[config.mk]
export PLATFORM = ihp-sg13g2
export DESIGN_NAME = multicycle_ctrl
export DESIGN_NICKNAME = d
export VERILOG_FILES = /design/src/rtl/ctrl_pkg.sv /design/src/rtl/alu_decoder.sv /design/src/rtl/multicycle_ctrl.sv
export SDC_FILE = /design/constraint.sdc
export NUM_CORES = 1
export LEC_CHECK = 0
export BUFFER_PORTS_ARGS = -buffer_cell sg13g2_buf_1
export CORE_AREA = 24 24 87 90
export CTS_CLUSTER_SIZE = 4
export DETAILED_ROUTE_END_ITERATION = 12
export DIE_AREA = 0 0 111 114
export PLACE_DENSITY_LB_ADDON = 0.12
export SETUP_SLACK_MARGIN = 0.05
export SLEW_MARGIN = 30
export SYNTH_ARGS = -nofsm -noshare
export SYNTH_HDL_FRONTEND = slang
export SYNTH_SLANG_ARGS = --single-unit
[constraint.sdc]
create_clock -name clk -period 0.9 [get_ports clk]
set_input_delay 0.045 -clock clk [delete_from_list [all_inputs] [get_ports clk]]
set_output_delay 0.045 -clock clk [all_outputs]
set_load 0.01 [all_outputs]
[src/rtl/ctrl_pkg.sv]
// ctrl_pkg: shared state, opcode and datapath select encodings for the multi-cycle RV32I controller.
package ctrl_pkg;

    typedef enum logic [3:0] {
        S_FETCH, S_DECODE, S_MEMADR, S_MEMRD, S_MEMWB, S_MEMWR,
        S_EXEC_R, S_EXEC_I, S_ALUWB, S_BRANCH, S_JAL, S_LUI, S_TRAP
    } state_t;

    typedef enum logic [1:0] {CLS_ADD, CLS_RTYPE, CLS_BRANCH} alu_cls_t;

    localparam logic [6:0] OP_LOAD   = 7'b0000011;
    localparam logic [6:0] OP_STORE  = 7'b0100011;
    localparam logic [6:0] OP_R      = 7'b0110011;
    localparam logic [6:0] OP_I      = 7'b0010011;
    localparam logic [6:0] OP_BRANCH = 7'b1100011;
    localparam logic [6:0] OP_JAL    = 7'b1101111;
    localparam logic [6:0] OP_LUI    = 7'b0110111;

    localparam logic [2:0] F3_BEQ = 3'b000;
    localparam logic [2:0] F3_BNE = 3'b001;

    localparam logic [2:0] ALU_ADD = 3'b000;
    localparam logic [2:0] ALU_SUB = 3'b001;

    localparam logic [1:0] SRCA_PC    = 2'b00;
    localparam logic [1:0] SRCA_OLDPC = 2'b01;
    localparam logic [1:0] SRCA_RS1   = 2'b10;
    localparam logic [1:0] SRCA_ZERO  = 2'b11;

    localparam logic [1:0] SRCB_RS2  = 2'b00;
    localparam logic [1:0] SRCB_IMM  = 2'b01;
    localparam logic [1:0] SRCB_FOUR = 2'b10;

    localparam logic [1:0] RES_ALUOUT  = 2'b00;
    localparam logic [1:0] RES_MEMDATA = 2'b01;
    localparam logic [1:0] RES_SUM     = 2'b10;

    localparam logic [2:0] IMM_I = 3'b000;
    localparam logic [2:0] IMM_S = 3'b001;
    localparam logic [2:0] IMM_B = 3'b010;
    localparam logic [2:0] IMM_J = 3'b011;
    localparam logic [2:0] IMM_U = 3'b100;

endpackage

[src/rtl/alu_decoder.sv]
// alu_decoder: picks the ALU operation from the opcode, funct7[5] and the class of the current state.
module alu_decoder
    import ctrl_pkg::*;
#(
    parameter int OP_W = 7
) (
    input  logic [OP_W-1:0] op,
    input  logic            funct7_5,
    input  alu_cls_t        cls,
    output logic [2:0]      ALUctrl
);

    assign ALUctrl = (cls == CLS_BRANCH || (cls == CLS_RTYPE && op == OP_R && funct7_5)) ? ALU_SUB : ALU_ADD;

endmodule

[src/rtl/multicycle_ctrl.sv]
// multicycle_ctrl: multi-cycle RV32I control FSM driving the shared-ALU datapath.
// ILLEGAL_TRAP_EN: unknown opcodes lock the FSM in TRAP and raise a sticky illegal flag.
module multicycle_ctrl
    import ctrl_pkg::*;
#(
    parameter int OP_W    = 7,
    parameter int STATE_W = 4
) (
    input  logic            clk,
    input  logic            rst,
    input  logic [OP_W-1:0] op,
    input  logic [2:0]      funct3,
    input  logic            funct7_5,
    input  logic            EQ,
    input  logic            mem_ready,
    output logic            MemRead,
    output logic            MemWrite,
    output logic            AdrSrc,
    output logic            IRWrite,
    output logic            PCWrite,
    output logic            RegWrite,
    output logic [1:0]      ResultSrc,
    output logic [1:0]      ALUsrcA,
    output logic [1:0]      ALUsrcB,
    output logic [2:0]      ALUctrl,
    output logic [2:0]      ImmSrc,
    output logic            illegal
);

    generate
        if (STATE_W < $bits(state_t)) begin : g_state_w_chk
            $error("STATE_W too small for state_t");
        end
    endgenerate

    state_t   state_q, state_d;
    alu_cls_t cls;

`ifdef ILLEGAL_TRAP_EN
    localparam state_t S_UNKNOWN = S_TRAP;
    logic illegal_q;
    always_ff @(posedge clk or negedge rst) begin
        if (!rst) illegal_q <= 1'b0;
        else if (state_d == S_TRAP) illegal_q <= 1'b1;
    end
    assign illegal = illegal_q;
`else
    localparam state_t S_UNKNOWN = S_FETCH;
    assign illegal = 1'b0;
`endif

    always_ff @(posedge clk or negedge rst) begin
        if (!rst) state_q <= S_FETCH;
        else state_q <= state_d;
    end

    // Everything is forced low while rst is held, so the reset state's Moore outputs never leak.
    always_comb begin
        state_d   = state_q;
        cls       = CLS_ADD;
        MemRead   = 1'b0;
        MemWrite  = 1'b0;
        AdrSrc    = 1'b0;
        IRWrite   = 1'b0;
        PCWrite   = 1'b0;
        RegWrite  = 1'b0;
        ResultSrc = RES_ALUOUT;
        ALUsrcA   = SRCA_PC;
        ALUsrcB   = SRCB_RS2;
        ImmSrc    = IMM_I;
        if (rst) begin
            case (state_q)
                S_FETCH: begin
                    MemRead   = 1'b1;
                    ALUsrcB   = SRCB_FOUR;
                    ResultSrc = RES_SUM;
                    IRWrite   = mem_ready;
                    PCWrite   = mem_ready;
                    state_d   = mem_ready ? S_DECODE : S_FETCH;
                end
                S_DECODE: begin
                    ALUsrcA = SRCA_OLDPC;
                    ALUsrcB = SRCB_IMM;
                    ImmSrc  = (op == OP_JAL) ? IMM_J : IMM_B;
                    case (op)
                        OP_LOAD, OP_STORE: state_d = S_MEMADR;
                        OP_R:              state_d = S_EXEC_R;
                        OP_I:              state_d = S_EXEC_I;
                        OP_BRANCH:         state_d = S_BRANCH;
                        OP_JAL:            state_d = S_JAL;
                        OP_LUI:            state_d = S_LUI;
                        default:           state_d = S_UNKNOWN;
                    endcase
                end
                S_MEMADR: begin
                    ALUsrcA = SRCA_RS1;
                    ALUsrcB = SRCB_IMM;
                    ImmSrc  = (op == OP_STORE) ? IMM_S : IMM_I;
                    state_d = (op == OP_STORE) ? S_MEMWR : S_MEMRD;
                end
                S_MEMRD: begin
                    MemRead = 1'b1;
                    AdrSrc  = 1'b1;
                    state_d = mem_ready ? S_MEMWB : S_MEMRD;
                end
                S_MEMWB: begin
                    RegWrite  = mem_ready;
                    ResultSrc = RES_MEMDATA;
                    state_d   = S_FETCH;
                end
                S_MEMWR: begin
                    MemWrite = mem_ready;
                    AdrSrc   = 1'b1;
                    state_d  = mem_ready ? S_FETCH : S_MEMWR;
                end
                S_EXEC_R: begin
                    cls     = CLS_RTYPE;
                    ALUsrcA = SRCA_RS1;
                    ALUsrcB = SRCB_RS2;
                    state_d = S_ALUWB;
                end
                S_EXEC_I: begin
                    ALUsrcA = SRCA_RS1;
                    ALUsrcB = SRCB_IMM;
                    state_d = S_ALUWB;
                end
                S_ALUWB: begin
                    RegWrite = 1'b1;
                    state_d  = S_FETCH;
                end
                S_BRANCH: begin
                    cls     = CLS_BRANCH;
                    ALUsrcA = SRCA_RS1;
                    ALUsrcB = SRCB_RS2;
                    PCWrite = (funct3 == F3_BEQ) ? EQ : (funct3 == F3_BNE) ? !EQ : 1'b0;
                    state_d = S_FETCH;
                end
                S_JAL: begin
                    ALUsrcA   = SRCA_OLDPC;
                    ALUsrcB   = SRCB_FOUR;
                    RegWrite  = 1'b1;
                    PCWrite   = 1'b1;
                    ResultSrc = RES_SUM;
                    state_d   = S_FETCH;
                end
                S_LUI: begin
                    ALUsrcA = SRCA_ZERO;
                    ALUsrcB = SRCB_IMM;
                    ImmSrc  = IMM_U;
                    state_d = S_ALUWB;
                end
                default: ;
            endcase
        end
    end

    alu_decoder #(.OP_W(OP_W)) u_alu_decoder (
        .op       (op),
        .funct7_5 (funct7_5),
        .cls      (cls),
        .ALUctrl  (ALUctrl)
    );

endmodule
==> impl_metrics.env, run 1 <==
export IMPL_cp_start_kind="flop"
export IMPL_hold_buffers=0
export IMPL_overflow=0
export IMPL_fmax_mhz=1019
export IMPL_die_area_mm2=0.01265
export IMPL_grt_use_total=0.04462
export IMPL_power_leakage_nw=121.2
export IMPL_max_slew_margin_rel=0.9330
export IMPL_drive_above_1_share=0.3833
export IMPL_largest_registers="state_q x4"
export IMPL_cts_tree="done"
export IMPL_crit_fanout=4
export IMPL_clk_latency_ps=140
export IMPL_numCtsBuffers=3
export IMPL_avgRoutedWirePerCell_um=23.32
export IMPL_synth_top_area_frac=0.1584
export IMPL_fin_tns_setup_ps=-565.1
export IMPL_vias_per_cell=5.617
export IMPL_cp_cell_sequence="nor2b_2, nand4_1, nor3_2, o21ai_1, inv_1, buf_2"
export IMPL_port_buffer_count=30
export IMPL_yosysUniqueCellTypes=32
export IMPL_drv_cap=0
export IMPL_violations="setup timing"
export IMPL_initial_core_util=0.3254
export IMPL_ys_seq_area_frac=0.1584
export IMPL_layout_commonest_cell="buf_1"
export IMPL_numClockSinks=4
export IMPL_grt_first_pass_wirelength_um=6379
export IMPL_die_height_um=114
export IMPL_ys_ff_latch=4
export IMPL_cp_arrival_ps=940
export IMPL_htreeDepth=1
export IMPL_drt_iter0_markers=82
export IMPL_cts_reportedPaths_clkPinSlew_ps=30
export IMPL_multi_input_area_mm2=0.001016
export IMPL_cp_end_kind="output pin"
export IMPL_crit_required_ps=850
export IMPL_slowest_stage="dfrbpq_2"
export IMPL_cts_root_buffer="buf_2"
export IMPL_largest_reg_flops=4
export IMPL_final_nets=197
export IMPL_dr_pass1_iters=4
export IMPL_crit_type="reg -> out"
export IMPL_finalSetupViolations=16
export IMPL_drv_fanout=0
export IMPL_synthFlopType="dfrbpq_1"
export IMPL_wl_um=4198
export IMPL_max_stage_delay_ps=190
export IMPL_layout_common_cells="44 x buf_1, 23 x buf_2, 9 x buf_8, 8 x o21ai_1"
export IMPL_layout_min_cycle_time_ps=981.0
export IMPL_routed_via_count=1011
export IMPL_tapCellCount=0
export IMPL_cts_buffer_depth=2
export IMPL_hold_class="in -> reg"
export IMPL_netlist_instances=112
export IMPL_postSynthAreaPerCell_um2=11.05
export IMPL_die_x_um=111
export IMPL_fill_cells=243
export IMPL_powerDensity_mw_per_mm2=892.8
export IMPL_final_setup_worst_slack_ps=-80.97
export IMPL_areaGrowthSynthToFinish_pct=63.78
export IMPL_finalWeightedCongestion=0.5097
export IMPL_yosysWarnings=1
export IMPL_synth_area_mm2=0.001237
export IMPL_regMostFlops="state_q"
export IMPL_drv_slew=0
export IMPL_drc=0
export IMPL_drtAntennaViolNets=0
export IMPL_timing_hold_ws_ps=183.5
export IMPL_grt_pass1_vias=1043
export IMPL_worstMarginPinSlew_ps=168.0
export IMPL_grt_max_degree=9
export IMPL_antenna_found_initial=0
export IMPL_ir_drop_mv=10.00
export IMPL_core_mm2=0.003803
export IMPL_synth_area_leader_cell="dfrbpq_1"
export IMPL_status="complete, but fails checks"
export IMPL_io_pins=34
export IMPL_fin_crit_sh=1.090
export IMPL_diodes=0
export IMPL_final_seq_area_um2=203.2
export IMPL_rsz0062_at_grt="true"
export IMPL_hold_viol=0
export IMPL_dp_hpwl_um=3180
export IMPL_synth_area_leaders="dfrbpq_1 16%, nor2b_1 6.6%, nand2_1 6.5%, nor2_1 5.9%, o21ai_1 5.9%"
export IMPL_rows=16
export IMPL_fin_skew_ps=5.677
-- path summary, 6_finish.rpt --
kind	depth (start not counted)	startpoint	endpoint	slack (ps)
setup / recovery	6	state_q[0]	ImmSrc[0]	-80
hold / removal	3	rst	state_q[2]	180
setup reg to reg	6	state_q[0]	state_q[3]	-70
hold reg to reg	3	state_q[3]	state_q[2]	500
max in group asynchronous	3	rst	state_q[3]	380
min in group asynchronous	1	rst	state_q[2]	200
-- worst max-delay path: cells and delay by family, from the launching register on --
family                 cells  cell delay (ps)
buffers and inverters      2              120
AO/OA/AOI/OAI              1               80
flip-flops                 1              190
AND/OR/NAND/NOR            3              410
-- final cells by class --
cell class | count | area share
multi-input cells | 91 | 0.5013
repair buffers | 73 | 0.3518
flip-flops and latches | 4 | 0.1003
inverters | 6 | 0.02238
clock buffers | 3 | 0.01343
tie cells | 3 | 0.01074
-- logic make-up after synthesis --
kind of cell / after synthesis / synth area share
AND/OR/NAND/NOR: 66 / 0.5133
AO/OA/AOI/OAI: 23 / 0.1846
buffers and inverters: 16 / 0.1144
flip-flops: 4 / 0.1584
XOR/XNOR: 2 / 0.02346
other: 1 / 0.005866
-- Yosys cell counts, types with 2 or more instances --
cell,count
dfrbpq_1,4
or2_1,2
o21ai_1,8
buf_1,5
xnor2_1,2
nor3_1,6
and2_1,2
nand3b_1,2
nor2_1,10
nor2b_1,9
inv_1,5
nand3_1,4
nand2b_1,5
and4_1,3
buf_2,2
buf_4,2
a21oi_1,7
a22oi_1,6
or4_1,3
nand2_1,11
nor4_1,3
-- per-layer routing --
metal,up-vias,wire [um],GRT usage
Metal1,530,-,-
Metal2,460,2359,0.1184
Metal3,21,1775,0.06706
Metal4,0,63,0
Metal5,-,0,0
-- through the flow --
| stage | utilization | cell area [um^2] | setup WS, ps | cells | power [W] |
|---|---|---|---|---|---|
| after global routing | 0.5329 | 2027 | -156.0 | 180 | 0.001942 |
| after global placement | 0.4184 | 1591 | -43.92 | 161 | 0.001219 |
| after detailed placement | 0.4184 | 1591 | -34.22 | 161 | 0.001219 |
| after floorplan | - | 1268 | 45.04 | 114 | 0.0009115 |
| final | 0.5329 | 2027 | -80.97 | 180 | 0.001809 |
| after CTS | 0.4909 | 1867 | -63.09 | 176 | 0.001592 |
-- repair_timing --
item	4_1_cts	5_1_grt
setup buffers	12	5
setup endpoints to repair	20	20
pin swaps	10	14
endpoints found under the hold margin	0	0
gates resized for setup	43	21
-- where the power goes --
part	switching [W]	internal (W)
clock	0.0000480	0.0000651
sequential	0.0000473	0.000328
combinational	0.000623	0.000698
total	0.000718	0.00109
No activity file was read; power rests on OpenSTA's default activity.
==> inputs of run 2 (changes only) <==
--- a/config.mk
+++ b/config.mk
@@ -5,6 +5,7 @@
 export SDC_FILE = /design/constraint.sdc
 export NUM_CORES = 1
 export LEC_CHECK = 0
+export ABC_AREA = 1
 export BUFFER_PORTS_ARGS = -buffer_cell sg13g2_buf_1
 export CORE_AREA = 24 24 87 90
 export CTS_CLUSTER_SIZE = 4
==> run 2 against run 1 <==
The flow still finishes with violations (setup timing). Sequential power decreased by 5%. Cell count grew 12%. Sequential cell count is the same. Sequential share of layout area increased by 0.49 points. Hold slack improved by 96 ps. Cell area fell by 4.7%. Global-route usage is 0.22 points lower. Clock skew decreased by 2.6 ps. Utilization decreased by 2.5 points. Wire length shrank 6.9%. Non-clock buffer count decreased by 1. Register-to-register slack got worse by 40 ps. Critical path type is now reg -> reg. Critical endpoint is now state_q[0].
==> impl_metrics.env, run 2 <==
export IMPL_worstMarginPinSlew_ps=187.5
export IMPL_synthMuxAreaShare=0
export IMPL_initial_core_util=0.3163
export IMPL_areaGrowthSynthToFinish_pct=60.63
export IMPL_yosysUniqueCellTypes=20
export IMPL_fill_cells=268
export IMPL_synth_area_leader_cell="nor2_1"
export IMPL_drv_fanout=0
export IMPL_synth_area_leaders="nor2_1 20%, nand2_1 17%, dfrbpq_1 16%, a21oi_1 9.8%, nand3_1 6.0%"
export IMPL_htreeDepth=1
export IMPL_cts_buffer_depth=2
export IMPL_grt_use_total=0.04240
export IMPL_p_comb_frac=0.501
export IMPL_powerDensity_mw_per_mm2=481.8
export IMPL_drv_slew=0
export IMPL_finalCoreUtilization=0.5081
export IMPL_netlist_instances=130
export IMPL_layout_min_cycle_time_ps=1010
export IMPL_synthSimpleGateAreaFrac=0.5837
export IMPL_routed_via_count=1024
export IMPL_power_leakage_nw=120.0
export IMPL_core_mm2=0.003803
export IMPL_numCtsBuffers=3
export IMPL_grt_pass1_vias=1067
export IMPL_ys_ff_latch=4
export IMPL_slowest_stage="dfrbpq_2"
export IMPL_finalWeightedCongestion=0.5343
export IMPL_clock_power_share=0.117
export IMPL_wl_um=3907
export IMPL_final_seq_area_um2=203.2
export IMPL_vias_per_cell=5.069
export IMPL_worst_path_buf_inv=4
export IMPL_largest_registers="state_q x4"
export IMPL_crit_required_ps=920
export IMPL_numClockSinks=4
export IMPL_synth_top_area_frac=0.1991
export IMPL_fin_crit_sh=1.122
export IMPL_holdPathStages=4
export IMPL_synthFlopType="dfrbpq_1"
export IMPL_pre_cts_ws_ps=1.041
export IMPL_fin_skew_ps=3.080
export IMPL_regMostFlops="state_q"
export IMPL_grt_first_pass_wirelength_um=6055
export IMPL_io_pins=34
export IMPL_rr_worst_depth=10
export IMPL_dp_hpwl_um=3045
export IMPL_rsz0062_at_grt="true"
export IMPL_dr_wl_metal4_um=93
export IMPL_wl_metal3_um=1750
export IMPL_final_setup_worst_slack_ps=-109.7
export IMPL_rows=16
export IMPL_avgRoutedWirePerCell_um=19.34
export IMPL_violations="setup timing"
export IMPL_synth_area_mm2=0.001203
export IMPL_ys_seq_area_frac=0.1629
export IMPL_top_layer="Metal4"
export IMPL_internal_power_w=0.0005876
export IMPL_overflow=0
export IMPL_drc=0
export IMPL_yosysMostFrequentCell="nor2_1"
export IMPL_layout_common_cells="50 x buf_1, 23 x nor2_1, 23 x buf_2, 21 x nand2_1, 13 x nor2_2"
export IMPL_hold_buffers=0
export IMPL_final_nets=219
export IMPL_layout_commonest_cell="buf_1"
export IMPL_ir_drop_mv=6.390
export IMPL_crit_type="reg -> reg"
export IMPL_synthTopCellsByCount="33 x nor2_1, 29 x nand2_1, 13 x a21oi_1, 12 x inv_1, 8 x nand3_1"
export IMPL_cp_start_kind="flop"
export IMPL_cp_arrival_ps=1030
export IMPL_max_stage_delay_ps=210
export IMPL_sw_frac_of_total=0.3687
export IMPL_largest_reg_flops=4
export IMPL_port_buffer_count=30
export IMPL_yosysWarnings=1
export IMPL_synth_comb_area_leader="simple AND/OR/NAND/NOR gates"
export IMPL_drv_cap=0
export IMPL_drive_above_1_share=0.3416
export IMPL_hold_class="in -> reg"
export IMPL_synthXorXnorAreaFrac=0.01207
export IMPL_synth_compound_area_frac=0.1207
export IMPL_clk_latency_ps=140
export IMPL_wl_metal2_um=2063
export IMPL_crit_fanout=4
export IMPL_power_switching_w=0.0003432
export IMPL_die_height_um=114
export IMPL_fmax_mhz=990.4
export IMPL_cts_reportedPaths_clkPinSlew_ps=30
export IMPL_crit_cells=10
export IMPL_antenna_found_initial=0
export IMPL_path_delay_family="simple AND/OR/NAND/NOR gates"
export IMPL_cp_end_kind="flop"
export IMPL_total_power_w=0.0009309
export IMPL_tapCellCount=0
export IMPL_fin_tns_setup_ps=-1012
export IMPL_hold_viol=0
export IMPL_dr_pass1_iters=4
export IMPL_drt_iter0_markers=52
export IMPL_drtAntennaViolNets=0
export IMPL_die_x_um=111
export IMPL_finalSetupViolations=16
export IMPL_max_slew_margin_rel=0.9252
export IMPL_seq_power_share=0.382
export IMPL_multi_input_area_um2=974.3
export IMPL_cp_cell_sequence="buf_8, inv_8, nand2_2, nor2_2, buf_2, buf_8, nand2_2, nand2_2, nor2_2, nor2_2"
export IMPL_diodes=0
export IMPL_postSynthAreaPerCell_um2=9.253
export IMPL_cts_tree="done"
export IMPL_die_area_mm2=0.01265
export IMPL_cts_root_buffer="buf_2"
export IMPL_grt_max_degree=9
export IMPL_status="complete, but fails checks"
[run 2: worst paths after layout]
kind	from	to	slack, ps
max	state_q[1]	state_q[0]	-110
min	mem_ready	state_q[2]	280
max reg2reg	state_q[1]	state_q[0]	-110
min reg2reg	state_q[3]	state_q[3]	420
max in group asynchronous	rst	state_q[0]	560
min in group asynchronous	rst	state_q[2]	320
[run 2: what timing repair did]
item / 4_1_cts / 5_1_grt
resized for setup: 34 / 23
endpoints found under the setup margin: 20 / 20
pin swaps: 6 / 12
setup buffers: 13 / 7
[run 2: cell type report]
class | count | area share
Clock buffer | 3 | 0.01408
Timing Repair Buffer | 72 | 0.3061
Inverter | 16 | 0.05915
Sequential cell | 4 | 0.1052
Multi-Input combinational cell | 104 | 0.5042
Tie cell | 3 | 0.01127
[run 2: power groups by stage]
stage / clock network (W) / registers, W / logic (W)
2_1_floorplan: 0 / 0.000338 / 0.000146
3_5_place_dp: 0 / 0.000349 / 0.000252
4_1_cts: 0.000112 / 0.000363 / 0.000314
5_1_grt: 0.000124 / 0.000359 / 0.000509
6_report: 0.000108 / 0.000356 / 0.000467
3_3_place_gp: 0 / 0.000351 / 0.000252
[run 2: per-stage QoR]
stage	hold WS, ps	cell area (um^2)	instances
6_report	279.3	1932	202
5_1_grt	308.1	1932	202
4_1_cts	266.2	1789	195
3_5_place_dp	337.4	1559	179
3_3_place_gp	342.8	1559	179
2_1_floorplan	142.0	1217	132
[run 2: worst register-to-register path, delay by kind of cell, from the launching register on]
| kind | cells | stage delay [ps] |
|---|---|---|
| buf+inv | 4 | 310 |
| flops | 1 | 210 |
| simple gates | 6 | 370 |
[run 2: metal layers]
layer   vias up  track usage
Metal1      553            -
Metal2      447       0.1088
Metal3       24      0.06593
Metal4        0    0.0007713
Metal5        -            0
[run 2: logic make-up after synthesis]
logic type      Yosys count
compound gates           16
xor+xnor                  1
other cells               1
flops                     4
simple gates             87
buf+inv                  21
==> inputs of run 3 (changes only) <==
--- a/config.mk
+++ b/config.mk
@@ -8,11 +8,12 @@
 export ABC_AREA = 1
 export BUFFER_PORTS_ARGS = -buffer_cell sg13g2_buf_1
 export CORE_AREA = 24 24 87 90
+export CTS_CLUSTER_DIAMETER = 50
 export CTS_CLUSTER_SIZE = 4
 export DETAILED_ROUTE_END_ITERATION = 12
 export DIE_AREA = 0 0 111 114
 export PLACE_DENSITY_LB_ADDON = 0.12
-export SETUP_SLACK_MARGIN = 0.05
+export SETUP_SLACK_MARGIN = 0.15
 export SLEW_MARGIN = 30
 export SYNTH_ARGS = -nofsm -noshare
 export SYNTH_HDL_FRONTEND = slang
==> run 3 against run 2 <==
Power is 6.9% lower. Cell count is 4.5% lower. Utilization fell by 0.95 points. Sequential share of layout area grew 0.20 points. Non-clock buffer count fell by 9. Critical endpoint is now ALUsrcA[1]. The run still ends with setup timing unresolved. Critical path depth is 3 lower. Largest power group unchanged.
==> impl_metrics.env, run 3 (synthesis results as in run 2) <==
export IMPL_clk_latency_ps=130
export IMPL_final_setup_worst_slack_ps=-132.4
export IMPL_crit_top_cell="a21oi_2"
export IMPL_rows=16
export IMPL_largest_reg_flops=4
export IMPL_grt_pass1_vias=1039
export IMPL_worst_path_buf_inv=3
export IMPL_finalSetupViolations=17
export IMPL_port_buffer_count=30
export IMPL_layout_min_cycle_time_ps=1032
export IMPL_cts_reportedPaths_clkPinSlew_ps=30
export IMPL_hold_viol=0
export IMPL_finalWeightedCongestion=0.5329
export IMPL_layout_common_cells="39 x buf_1, 24 x buf_2, 22 x nor2_1, 21 x nand2_1, 14 x nor2_2"
export IMPL_path_delay_family="simple AND/OR/NAND/NOR gates"
export IMPL_die_height_um=114
export IMPL_initial_core_util=0.3163
export IMPL_drv_slew=0
export IMPL_numClockSinks=4
export IMPL_drc=0
export IMPL_avgRoutedWirePerCell_um=20.19
export IMPL_vias_per_cell=5.078
export IMPL_crit_fanout=5
export IMPL_placed_cell_area_mm2=0.001481
export IMPL_dp_hpwl_um=3058
export IMPL_dr_pass1_iters=4
export IMPL_cp_cell_sequence="nor2_2, nand3_1, buf_1, inv_2, a21oi_2, a21oi_2, buf_2"
export IMPL_drv_cap=0
export IMPL_die_x_um=111
export IMPL_final_nets=210
export IMPL_max_slew_margin_rel=0.9197
export IMPL_ir_drop_mv=1.769
export IMPL_drtAntennaViolNets=0
export IMPL_fin_crit_sh=1.147
export IMPL_core_mm2=0.003803
export IMPL_grt_use_total=0.04322
export IMPL_hold_buffers=0
export IMPL_crit_type="reg -> out"
export IMPL_startpoint="state_q[2]"
export IMPL_fin_skew_ps=4.743
export IMPL_drt_iter0_markers=54
export IMPL_reg2reg_from="state_q[2]"
export IMPL_diodes=0
export IMPL_drv_fanout=0
export IMPL_worstMarginPinSlew_ps=201.3
export IMPL_areaGrowthSynthToFinish_pct=57.62
export IMPL_grt_max_degree=9
export IMPL_hold_class="in -> reg"
export IMPL_regMostFlops="state_q"
export IMPL_antenna_found_initial=0
export IMPL_pre_cts_ws_ps=1.543
export IMPL_crit_required_ps=850
export IMPL_cp_end_kind="output pin"
export IMPL_powerDensity_mw_per_mm2=456.9
export IMPL_cp_start_kind="flop"
export IMPL_timing_hold_ws_ps=242.7
export IMPL_die_area_mm2=0.01265
export IMPL_overflow=0
export IMPL_layout_commonest_cell="buf_1"
export IMPL_tapCellCount=0
export IMPL_cts_buffer_depth=2
export IMPL_grt_first_pass_wirelength_um=6170
export IMPL_fmax_mhz=968.6
export IMPL_routed_via_count=980
export IMPL_cts_root_buffer="buf_2"
export IMPL_final_cells=193
export IMPL_largest_registers="state_q x4"
export IMPL_max_stage_delay_ps=210
export IMPL_status="complete, but fails checks"
export IMPL_rsz0062_at_grt="true"
export IMPL_drive_above_1_share=0.3782
export IMPL_numCtsBuffers=3
export IMPL_hold_start="mem_ready"
export IMPL_htreeDepth=1
export IMPL_power_leakage_nw=126.2
export IMPL_wl_um=3897
export IMPL_slowest_stage="dfrbpq_2"
export IMPL_cp_arrival_ps=990
export IMPL_cts_tree="done"
export IMPL_final_cell_area_mm2=0.001896
export IMPL_placed_cells=166
export IMPL_violations="setup timing"
export IMPL_io_pins=34
## run 3: worst register-to-register path, delay by kind of cell, from the launching register on
kind,cells,stage delay (ps)
AO/OA/AOI/OAI,1,60
buffers and inverters,3,230
flip-flops,1,210
AND/OR/NAND/NOR,4,400
## run 3: where the power goes
group,switching (W),internal (W)
sequential,0.0000714,0.000304
clock,0.0000414,0.0000649
combinational,0.000210,0.000175
total,0.000322,0.000544
## run 3: routing by layer
layer | wire [um] | vias up | global-route usage
Metal4 | 72 | 0 | 0
Metal5 | 0 | - | 0
Metal1 | - | 530 | -
Metal2 | 2176 | 436 | 0.1165
Metal3 | 1648 | 14 | 0.06365
## run 3: final timing paths
path                              end  slack (ps)  cells past startpoint
max                        ALUsrcA[1]        -130                      7
min reg2reg                state_q[0]         390                      2
min                        state_q[2]         240                      4
max reg2reg                state_q[1]        -120                      8
min in group asynchronous  state_q[2]         330                      2
max in group asynchronous  state_q[0]         550                      2
## run 3: layout make-up
cell class / instances / area, um^2
fill: 261 / 1907
timing repair buffer: 63 / 544.3
clock buffer: 3 / 27.22
inverter: 16 / 123.4
sequential: 4 / 203.2
tie: 3 / 21.77
multi-input combinational: 104 / 976.1
## run 3: what timing repair did
| item | in CTS | in global routing |
|---|---|---|
| resized for setup | 31 | 24 |
| setup endpoints to repair | 19 | 20 |
| cloned | 0 | 0 |
| pin swaps | 6 | 16 |
| setup buffers | 16 | 8 |
## run 3: metrics by stage
stage	util	total power, W	setup TNS, ps
after floorplan	-	0.0005005	0
after global placement	0.3893	0.0005790	-2.955
after detailed placement	0.3893	0.0005840	0
after CTS	0.4509	0.0007618	-646.6
after global routing	0.4986	0.0009223	-2725
final	0.4986	0.0008664	-1093
